$ cat src/rtl/sdram_protocol_monitor.sv
// sdram_protocol_monitor
// Passive checker for the controller-to-SDRAM command pins. It tracks the power-up init
// sequence, per-bank open/close state, tRP/tRCD/tRFC, the refresh interval and CAS-latency
// read-data timing. Each violation sets a sticky bit and bumps a saturating count. The
// lowest bit detected first is latched as a code.
// err_vec bits: 0 INIT, 1 TRP, 2 TRCD, 3 CLOSED, 4 OPEN, 5 TRFC, 6 RFSH, 7 CAS.
// Optional build macro: SDRAM_MON_DISPLAY_EN adds a simulation-only $error report on every
// detection. Register behaviour is the same with or without it.

module sdram_protocol_monitor #(
    parameter int unsigned NUM_BANKS = 4,
    parameter int unsigned BA_W      = 2,
    parameter int unsigned INIT_NOP  = 10000,
    parameter int unsigned TRP       = 2,
    parameter int unsigned TRCD      = 2,
    parameter int unsigned TRFC      = 7,
    parameter int unsigned RFSH_MAX  = 256,
    parameter int unsigned TMR_W     = 16,
    parameter int unsigned CNT_W     = 16
) (
    input  logic             sdram_clk,
    input  logic             sdram_rst_n,
    input  logic             sdram_cs_n,
    input  logic             sdram_ras_n,
    input  logic             sdram_cas_n,
    input  logic             sdram_we_n,
    input  logic [BA_W-1:0]  sdram_ba,
    input  logic             sdram_a10,
    input  logic             sdram_rd_valid,
    input  logic [2:0]       cfg_cas,
    input  logic             err_clr,
    output logic             init_done,
    output logic [7:0]       err_vec,
    output logic [CNT_W-1:0] err_cnt,
    output logic [2:0]       first_err,
    output logic             first_err_vld
);

    // {ras_n, cas_n, we_n} encodings
    localparam logic [2:0] CmdMrs = 3'b000;
    localparam logic [2:0] CmdRef = 3'b001;
    localparam logic [2:0] CmdPre = 3'b010;
    localparam logic [2:0] CmdAct = 3'b011;
    localparam logic [2:0] CmdWr  = 3'b100;
    localparam logic [2:0] CmdRd  = 3'b101;
    localparam logic [2:0] CmdNop = 3'b111;

    typedef enum logic [2:0] {
        StPwr, StWaitPre, StWaitRef1, StWaitRef2, StWaitMrs, StRun
    } state_e;

    state_e               state_q, state_d;
    logic [2:0]           cmd;
    logic                 is_nop;
    logic                 run;
    logic                 init_err;
    logic                 init_ok;

    logic [TMR_W-1:0]     init_cnt_q, init_cnt_d;
    logic [NUM_BANKS-1:0] open_q, open_d;
    logic [TMR_W-1:0]     pre_tmr_q [NUM_BANKS];
    logic [TMR_W-1:0]     pre_tmr_d [NUM_BANKS];
    logic [TMR_W-1:0]     act_tmr_q [NUM_BANKS];
    logic [TMR_W-1:0]     act_tmr_d [NUM_BANKS];
    logic [TMR_W-1:0]     rfc_tmr_q, rfc_tmr_d;
    logic [TMR_W-1:0]     rfsh_tmr_q, rfsh_tmr_d;
    logic                 rfsh_on_q, rfsh_on_d;
    logic                 rfsh_armed_q, rfsh_armed_d;
    logic [3:0]           rd_sr_q, rd_sr_d;
    logic [1:0]           cas_idx;
    logic                 cas_ok;

    logic [7:0]           det;
    logic [7:0]           err_vec_q, err_vec_d, vec_base;
    logic [CNT_W-1:0]     err_cnt_q, err_cnt_d, cnt_base;
    logic [CNT_W:0]       cnt_sum;
    logic [3:0]           det_num;
    logic [2:0]           det_low;
    logic [2:0]           first_err_q, first_err_d;
    logic                 vld_q, vld_d, vld_base;

    function automatic logic [TMR_W-1:0] sat_inc(input logic [TMR_W-1:0] v);
        return (&v) ? v : v + TMR_W'(1);
    endfunction

    // Deselected chip is indistinguishable from NOP.
    assign cmd     = sdram_cs_n ? CmdNop : {sdram_ras_n, sdram_cas_n, sdram_we_n};
    assign is_nop  = (cmd == CmdNop);
    assign init_ok = (init_cnt_q >= TMR_W'(INIT_NOP));

    // Init FSM state register
    always_ff @(posedge sdram_clk or negedge sdram_rst_n) begin
        if (!sdram_rst_n) begin
            state_q <= StPwr;
        end else begin
            state_q <= state_d;
        end
    end

    // Init FSM next state: illegal commands hold the state except in PWR
    always_comb begin
        state_d = state_q;
        unique case (state_q)
            StPwr: begin
                if (!is_nop) state_d = (cmd == CmdPre && init_ok) ? StWaitRef1 : StWaitPre;
            end
            StWaitPre:  if (cmd == CmdPre) state_d = StWaitRef1;
            StWaitRef1: if (cmd == CmdRef) state_d = StWaitRef2;
            StWaitRef2: if (cmd == CmdRef) state_d = StWaitMrs;
            StWaitMrs:  if (cmd == CmdMrs) state_d = StRun;
            StRun:      state_d = StRun;
            default:    state_d = StPwr;
        endcase
    end

    // Init FSM outputs: init_done and init-sequence violations
    always_comb begin
        run      = (state_q == StRun);
        init_err = 1'b0;
        unique case (state_q)
            StPwr:      init_err = !is_nop && !(cmd == CmdPre && init_ok);
            StWaitPre:  init_err = !is_nop && (cmd != CmdPre);
            StWaitRef1: init_err = !is_nop && (cmd != CmdRef);
            StWaitRef2: init_err = !is_nop && (cmd != CmdRef);
            StWaitMrs:  init_err = !is_nop && (cmd != CmdMrs);
            default:    init_err = 1'b0;
        endcase
    end

    assign init_done = run;

    // Next-state for bank state, timing timers and the read-marker shift register
    always_comb begin
        init_cnt_d = init_cnt_q;
        if (state_q == StPwr && is_nop) init_cnt_d = sat_inc(init_cnt_q);

        open_d = open_q;
        for (int b = 0; b < NUM_BANKS; b++) begin
            pre_tmr_d[b] = sat_inc(pre_tmr_q[b]);
            act_tmr_d[b] = sat_inc(act_tmr_q[b]);
            if (cmd == CmdPre && (sdram_a10 || sdram_ba == BA_W'(b))) begin
                pre_tmr_d[b] = TMR_W'(1);
                open_d[b]    = 1'b0;
            end
            if (cmd == CmdAct && sdram_ba == BA_W'(b)) begin
                act_tmr_d[b] = TMR_W'(1);
                open_d[b]    = 1'b1;
            end
        end

        rfc_tmr_d = (cmd == CmdRef) ? TMR_W'(1) : sat_inc(rfc_tmr_q);

        // Interval timer only runs once the second init REF has been seen.
        rfsh_on_d = rfsh_on_q | (state_q == StWaitRef2 && cmd == CmdRef);
        if (cmd == CmdRef) begin
            rfsh_tmr_d   = TMR_W'(1);
            rfsh_armed_d = 1'b1;
        end else begin
            rfsh_tmr_d   = rfsh_on_q ? sat_inc(rfsh_tmr_q) : rfsh_tmr_q;
            rfsh_armed_d = rfsh_armed_q && (rfsh_tmr_q != TMR_W'(RFSH_MAX));
        end

        // rd_sr_q[k] set means a READ was sampled k+1 cycles ago.
        rd_sr_d = {rd_sr_q[2:0], cmd == CmdRd};
    end

    // Bank state and timer registers
    always_ff @(posedge sdram_clk or negedge sdram_rst_n) begin
        if (!sdram_rst_n) begin
            init_cnt_q   <= '0;
            open_q       <= '0;
            for (int b = 0; b < NUM_BANKS; b++) begin
                pre_tmr_q[b] <= '1;
                act_tmr_q[b] <= '1;
            end
            rfc_tmr_q    <= '1;
            rfsh_tmr_q   <= '0;
            rfsh_on_q    <= 1'b0;
            rfsh_armed_q <= 1'b0;
            rd_sr_q      <= '0;
        end else begin
            init_cnt_q   <= init_cnt_d;
            open_q       <= open_d;
            for (int b = 0; b < NUM_BANKS; b++) begin
                pre_tmr_q[b] <= pre_tmr_d[b];
                act_tmr_q[b] <= act_tmr_d[b];
            end
            rfc_tmr_q    <= rfc_tmr_d;
            rfsh_tmr_q   <= rfsh_tmr_d;
            rfsh_on_q    <= rfsh_on_d;
            rfsh_armed_q <= rfsh_armed_d;
            rd_sr_q      <= rd_sr_d;
        end
    end

    assign cas_ok  = (cfg_cas == 3'd2) || (cfg_cas == 3'd3);
    assign cas_idx = cfg_cas[1:0] - 2'd1;

    // Violation detection against pre-command bank state
    always_comb begin
        det    = '0;
        det[0] = init_err;
        if (run) begin
            unique case (cmd)
                CmdAct: begin
                    det[1] = (pre_tmr_q[sdram_ba] < TMR_W'(TRP));
                    det[4] = open_q[sdram_ba];
                end
                CmdRd, CmdWr: begin
                    det[2] = (act_tmr_q[sdram_ba] < TMR_W'(TRCD));
                    det[3] = !open_q[sdram_ba];
                end
                CmdRef:  det[4] = |open_q;
                default: det[4] = 1'b0;
            endcase
            det[5] = !is_nop && (rfc_tmr_q < TMR_W'(TRFC));
            det[6] = rfsh_on_q && rfsh_armed_q && (rfsh_tmr_q == TMR_W'(RFSH_MAX));
            det[7] = cas_ok ? (sdram_rd_valid != rd_sr_q[cas_idx]) : 1'b1;
        end
    end

    // Error bookkeeping next state; a same-cycle detection lands on top of err_clr
    always_comb begin
        vec_base  = err_clr ? '0 : err_vec_q;
        cnt_base  = err_clr ? '0 : err_cnt_q;
        vld_base  = err_clr ? 1'b0 : vld_q;
        err_vec_d = vec_base | det;

        det_num = '0;
        det_low = '0;
        for (int i = 7; i >= 0; i--) begin
            det_num = det_num + {3'b000, det[i]};
            if (det[i]) det_low = 3'(i);
        end
        cnt_sum   = {1'b0, cnt_base} + (CNT_W + 1)'(det_num);
        err_cnt_d = cnt_sum[CNT_W] ? '1 : cnt_sum[CNT_W-1:0];

        first_err_d = first_err_q;
        vld_d       = vld_base;
        if (!vld_base && (|det)) begin
            first_err_d = det_low;
            vld_d       = 1'b1;
        end
    end

    // Error registers
    always_ff @(posedge sdram_clk or negedge sdram_rst_n) begin
        if (!sdram_rst_n) begin
            err_vec_q   <= '0;
            err_cnt_q   <= '0;
            first_err_q <= '0;
            vld_q       <= 1'b0;
        end else begin
            err_vec_q   <= err_vec_d;
            err_cnt_q   <= err_cnt_d;
            first_err_q <= first_err_d;
            vld_q       <= vld_d;
        end
    end

    assign err_vec       = err_vec_q;
    assign err_cnt       = err_cnt_q;
    assign first_err     = first_err_q;
    assign first_err_vld = vld_q;

`ifdef SDRAM_MON_DISPLAY_EN
    function automatic string err_name(input int idx);
        case (idx)
            0:       return "INIT";
            1:       return "TRP";
            2:       return "TRCD";
            3:       return "CLOSED";
            4:       return "OPEN";
            5:       return "TRFC";
            6:       return "RFSH";
            default: return "CAS";
        endcase
    endfunction

    // Simulation-only report of every detection
    always @(posedge sdram_clk) begin
        if (sdram_rst_n) begin
            for (int i = 0; i < 8; i++) begin
                if (det[i]) $error("%0t sdram_protocol_monitor: %s error, bank %0d",
                                   $time, err_name(i), sdram_ba);
            end
        end
    end
`else
    // Silent build: violations are visible only through the error registers.
`endif

endmodule

$ cat config.mk
export PLATFORM = ihp-sg13g2
export DESIGN_NAME = sdram_protocol_monitor
export DESIGN_NICKNAME = d
export VERILOG_FILES = /design/src/rtl/sdram_protocol_monitor.sv
export SDC_FILE = /design/constraint.sdc
export NUM_CORES = 1
export LEC_CHECK = 0
export ABC_AREA = 1
export BUFFER_PORTS_ARGS = -buffer_cell sg13g2_buf_2
export CAP_MARGIN = 5
export CORE_MARGIN = 17
export CORE_UTILIZATION = 60
export CTS_BUF_LIST = sg13g2_buf_4
export DETAILED_ROUTE_END_ITERATION = 8
export PLACE_DENSITY = 0.81
export SETUP_SLACK_MARGIN = 0.3
export SLEW_MARGIN = 20
export SYNTH_ARGS = -nofsm -noshare
export SYNTH_HDL_FRONTEND = slang
export SYNTH_SLANG_ARGS = --single-unit
$ cat constraint.sdc
create_clock -name sdram_clk -period 7.8 [get_ports sdram_clk]
set_clock_uncertainty 0.2 [all_clocks]
set_input_delay 0.39 -clock sdram_clk [delete_from_list [all_inputs] [get_ports sdram_clk]]
set_output_delay 0.39 -clock sdram_clk [all_outputs]
set_load 0.01 [all_outputs]
[Word-level counts from Yosys, hierarchy flattened]
Index checks and enable logic that the tools add are counted.
Storage, ports and cells
  register bits: 217
  input port bits: 14
  output and inout bits: 29
  word-level logic and storage cells: 213
Operators by class
  add/subtract/negate cells: 20
  order comparisons: 7
  equality and inequality tests: 36
  multiplexer cells: 67
  bitwise operators: 4
  reduce and logical (&&, ||, !) cells: 56
Operators with widths (count)
  16-bit 2-to-1 mux: 27
  16-bit by 1-bit adder with 16-bit output, second input constant: 11
  16-bit AND reduction: 11
  16-bit binary-select mux with 2-bit select: 2
  3-bit 2-to-1 mux: 14
  16-bit by 2-bit less-than comparator with 1-bit output, second input constant: 2
  1-bit logical AND: 20
  3-bit by 2-bit equality test with 1-bit output, second input constant: 6
  3-bit case mux with 6 select lines: 1
  16-bit by 4-bit adder with 17-bit output: 1
  4-bit by 1-bit adder with 4-bit output: 4
  16-bit by 9-bit equality test with 1-bit output, second input constant: 1
  16-bit by 14-bit >= comparator with 1-bit output, second input constant: 1
  16-bit by 3-bit less-than comparator with 1-bit output, second input constant: 1
  16-bit by 9-bit inequality test with 1-bit output, second input constant: 1
  2-bit by 1-bit inequality test with 1-bit output, second input constant: 8
  3-bit equality test, second input constant: 5
  1-bit 2-to-1 mux: 15
  2-bit inequality test, second input constant: 7
  2-bit nonzero test: 5
  8-bit 2-to-1 mux: 1
  8-bit OR: 1
  8-bit OR reduction: 1
  7-bit 2-to-1 mux: 1
  other kinds (28): 43

[Logic depth before layout (Yosys ltp)]
  depth in word-level cells: 16
  depth in mapped cells: 30
  gate-level depth less buffers: 30

[Least setup slack after synthesis]
Ideal clock, no wire load.
  path type: input port to flip-flop
  start: input port sdram_we_n
  end: register err_cnt_q[2], in the netlist err_cnt[2]
  library setup time: 0.117 ns
  data arrival time: 2.518 ns
  data required time: 7.483 ns
  setup slack: 4.965 ns
  cell stages on the path: 29
  path buffers: 2
  path through: inv_1 -> a21oi_1 -> nand2_2 -> nor2_2 -> inv_2 -> nor2_2 -> nand2_2 -> nor2b_2 -> nor2b_2 -> nand2_2 -> nand2_2 -> nand2_2 -> nand2b_1 -> nand3_1 -> nand3_1 -> inv_2 -> nor2_2 -> xor2_1 -> o21ai_1 -> nand2_1 -> nand2_2 -> nand4_1 -> nor3_2 -> nand3_1 -> nor3_2 -> nand3_1 -> buf_4 -> buf_16 -> nand2_2
Between the ends
  word-level cells in the longest chain between the ends: 13
  elaborated cells on any way between the ends: 32
  those cells by class: add/sub (7); eq/ne (8); mux (7); reduce/logical (10)
Ends and longest elaborated chain
  start, declared: RTL line 26  | input logic sdram_we_n,
  3-bit 2-to-1 mux (*): RTL line 87  | assign cmd = sdram_cs_n ? CmdNop : {sdram_ras_n, sdram_cas_n, sdram_we_n};
  3-bit equality test: RTL line 88  | assign is_nop = (cmd == CmdNop);
  1-bit zero test
  1-bit logical AND: RTL line 216  | det[5] = !is_nop && (rfc_tmr_q < TMR_W'(TRFC));
  7-bit 2-to-1 mux: RTL line 203  | if (run) begin
  2-bit by 1-bit adder with 3-bit output: RTL line 232  | det_num = det_num + {3'b000, det[i]};
  3-bit by 1-bit adder with 4-bit output: RTL line 232
  4-bit by 1-bit adder with 4-bit output (3 in series): RTL line 232
  4-bit by 1-bit adder with 4-bit output (*): RTL line 232
  16-bit by 4-bit adder with 17-bit output (*): RTL line 235  | cnt_sum = {1'b0, cnt_base} + (CNT_W + 1)'(det_num);
  16-bit 2-to-1 mux (*): RTL line 236  | err_cnt_d = cnt_sum[CNT_W] ? '1 : cnt_sum[CNT_W-1:0];
  net err_cnt_d[2]: RTL line 75  | logic [CNT_W-1:0] err_cnt_q, err_cnt_d, cnt_base;
  end signal, assigned: RTL line 255  | err_cnt_q <= err_cnt_d;
  end, declared: RTL line 75
Mark *: on every way through the listed nets, which the timed path passes. The rest lies on a longest branch.
A chain may end at the register's enable or synchronous reset.

[Worst setup path in the final report]
  start: input port sdram_ras_n
  end: register err_cnt_q[4], in the netlist err_cnt[4]
Between the ends
  word-level cells in the longest chain between the ends: 13
  elaborated cells on any way between the ends: 32
  those cells by class: add/sub (7); eq/ne (8); mux (7); reduce/logical (10)
Ends and longest elaborated chain
  start, declared: RTL line 24  | input logic sdram_ras_n,
  3-bit 2-to-1 mux (*): RTL line 87
  3-bit equality test: RTL line 88
  1-bit zero test
  1-bit logical AND: RTL line 216
  7-bit 2-to-1 mux: RTL line 203
  2-bit by 1-bit adder with 3-bit output: RTL line 232
  3-bit by 1-bit adder with 4-bit output: RTL line 232
  4-bit by 1-bit adder with 4-bit output (3 in series): RTL line 232
  4-bit by 1-bit adder with 4-bit output (*): RTL line 232
  16-bit by 4-bit adder with 17-bit output (*): RTL line 235
  16-bit 2-to-1 mux (*): RTL line 236
  net err_cnt_d[4]: RTL line 75
Marks and branches as above.

==> metrics.txt <==
max-fanout violation count=0; Area contributors post-synth=dfrbpq_1 53%, nor2_1 7.4%, a21oi_1 7.0%; Worst setup EP type=flop; Net count, final=1466; DR pass1 iterations=4; Area after DPL=0.0204 mm^2; average wire per standard cell=21.2 um; Crit path largest cell delay=0.39 ns; clk buf depth=3; clock tree sinks=216; final wirelength=31200 um; Worst setup startpoint=sdram_ras_n; Worst slew margin=81.8%; Reg-to-Reg End=err_cnt[4]; Overall Power=2.72 mW; Fmax=277 MHz; vias in the first global route=8855; HPWL after DPL=23800 um; Worst EP arrival=3.67 ns; crit path max fanout=8; Well Taps=0; Most used DFF post-synth=dfrbpq_1; worst IR drop on VDD=1.34 mV; CP top delay family=simple AND/OR/NAND/NOR gates; Syn Inst Count=1323; Final Wtd Congestion=0.457; Netlist cell types=37; num ports=43; Post-Syn Nets=1337; Avg Cell Area, Syn=15.0 um^2; initial antenna violation count=0; # DRC=0; Hold Path Sink=rd_sr_q[2]; FF-to-FF path depth=23; Rows=47; Worst-Skew Late Latency=0.38 ns; Worst Tran Pin Value=0.456 ns; top-area cell type share of the netlist area=53.3%; Root Buffer=buf_4; TNS Setup=0 ns; first-pass GRT wire length=51600 um; total power divided by cell area=128 mW/mm^2; Startpoint Class=input pin; Bufs and invs on worst path=5; die area=0.0466 mm^2; worst min-delay path class=reg2reg; CTS tree=done; status=finished clean; Die Wd=216 um; final instance area=0.0212 mm^2; initial core utilization=61.6%; drt via density=6.06; Die Y=216 um; Slew Limit Fails=0; count leader, synth=dfrbpq_1; critical path class=in2reg; layout cell share with drive strength beyond 1=9.18%; final hold slack=0.0102 ns; final antenna diode count=0; sequential area share after synthesis=53.3%; CP required=7.85 ns; htree depth=3; global route overflow=0; slowest CP cell=dlygate4sd3_1; CTS clk-pin slew, worst paths=0.05 ns; maxcap violations=0; fin crit share=46.3%; Port Buf Inserts=42; leading area contributor after synthesis=dfrbpq_1; Post-synth top cells=216 x dfrbpq_1, 202 x nor2_1, 197 x inv_1; RSZ-0062 raised after global routing=false; hold path depth=0; Fin. Hold Viols=0; register bit total from synthesis=216; final setup fails=0; R2R Setup Slk=4.35 ns; total number of vias=8913; yosys warns=1; Tmin final=3.61 ns; post-route ant nets=0; worst r2r src=state_q[1]; Inserted Clock Buffers=46; most used cell, CP=nand3_1; CORE AREA=0.0322 mm^2; largest net degree at the start of global routing=9; Layout area overhead=7.00%; Pleak=795 nW; total track usage=9.00%; worst hold start=rd_sr_q[1]; Mapped Area=0.0198 mm^2; initial drt markers=398
[stage by stage]
| stage | worst slack [ns] | instances | util, % |
|---|---|---|---|
| floorplan | 4.96 | 1323 | - |
| global placement | 4.41 | 1401 | 63.1 |
| detailed placement | 4.22 | 1401 | 63.1 |
| CTS | 4.24 | 1469 | 65.8 |
| global route | 3.96 | 1471 | 65.9 |
| finish | 4.19 | 1471 | 65.9 |
[timing repair]
action,CTS,global route
setup buffers,0,0
hold buffers,1,2
hold endpoints to repair,1,4
gates resized for setup,0,0
[worst max path at each step]
stage	depth (start not counted)	slack, ns	to
2_1_floorplan	29	4.96	err_cnt[2]
5_1_grt	29	3.96	err_cnt[4]
6_report	27	4.19	err_cnt[4]
3_3_place_gp	27	4.41	err_cnt[4]
3_5_place_dp	27	4.22	err_cnt[4]
4_1_cts	28	4.24	err_cnt[4]
[final cells by class]
type / count / area (um^2)
fillers: 1607 / 11000
flip-flops and latches: 216 / 10600
multi-input cells: 879 / 7820
inverters: 203 / 1130
clock inverters: 18 / 116
clock buffers: 49 / 711
repair buffers: 106 / 873
[registers in the layout, indices dropped and copies added, names as in the netlist, 4 cells and up]
name	flops
act_tmr_q	64
err_cnt	16
err_vec	8
init_cnt_q	16
open_q	4
pre_tmr_q	64
rfc_tmr_q	16
rfsh_tmr_q	16
[per-layer routing]
metal	wire length [um]	vias up	track usage, %	part of all wire [%]
Metal5	5	-	0	0.016
Metal4	914	2	0	2.9
Metal3	12800	213	13.7	41
Metal2	17500	3937	23.3	56
Metal1	-	4761	-	-
[power breakdown]
part	internal, mW	switching [mW]
Combinational	0.172	0.198
Sequential	1.73	0.108
Clock	0.240	0.265
Total	2.14	0.572
[logic make-up after synthesis]
group	after synthesis	synth area share, %
XOR/XNOR	34	2.49
buffers and inverters	228	7.26
flip-flops	216	53.3
AND/OR/NAND/NOR	588	24.9
AO/OA/AOI/OAI	257	12.0
[layout by cell type (no fill, tap or decap), types with 9 or more instances in the layout]
| master | synthesis | final |
|---|---|---|
| a21o_1 | 12 | 12 |
| a21oi_1 | 153 | 153 |
| buf_1 | 16 | 61 |
| buf_2 | 3 | 42 |
| buf_4 | 2 | 49 |
| dfrbpq_1 | 216 | 216 |
| inv_1 | 197 | 209 |
| nand2_1 | 144 | 144 |
| nand2_2 | 18 | 18 |
| nand2b_1 | 20 | 20 |
| nand3_1 | 67 | 67 |
| nand4_1 | 34 | 34 |
| nor2_1 | 202 | 202 |
| nor2b_1 | 18 | 18 |
| nor3_1 | 46 | 46 |
| o21ai_1 | 89 | 89 |
| xnor2_1 | 25 | 25 |
| xor2_1 | 9 | 9 |
Power figures use the tool's default switching activity.
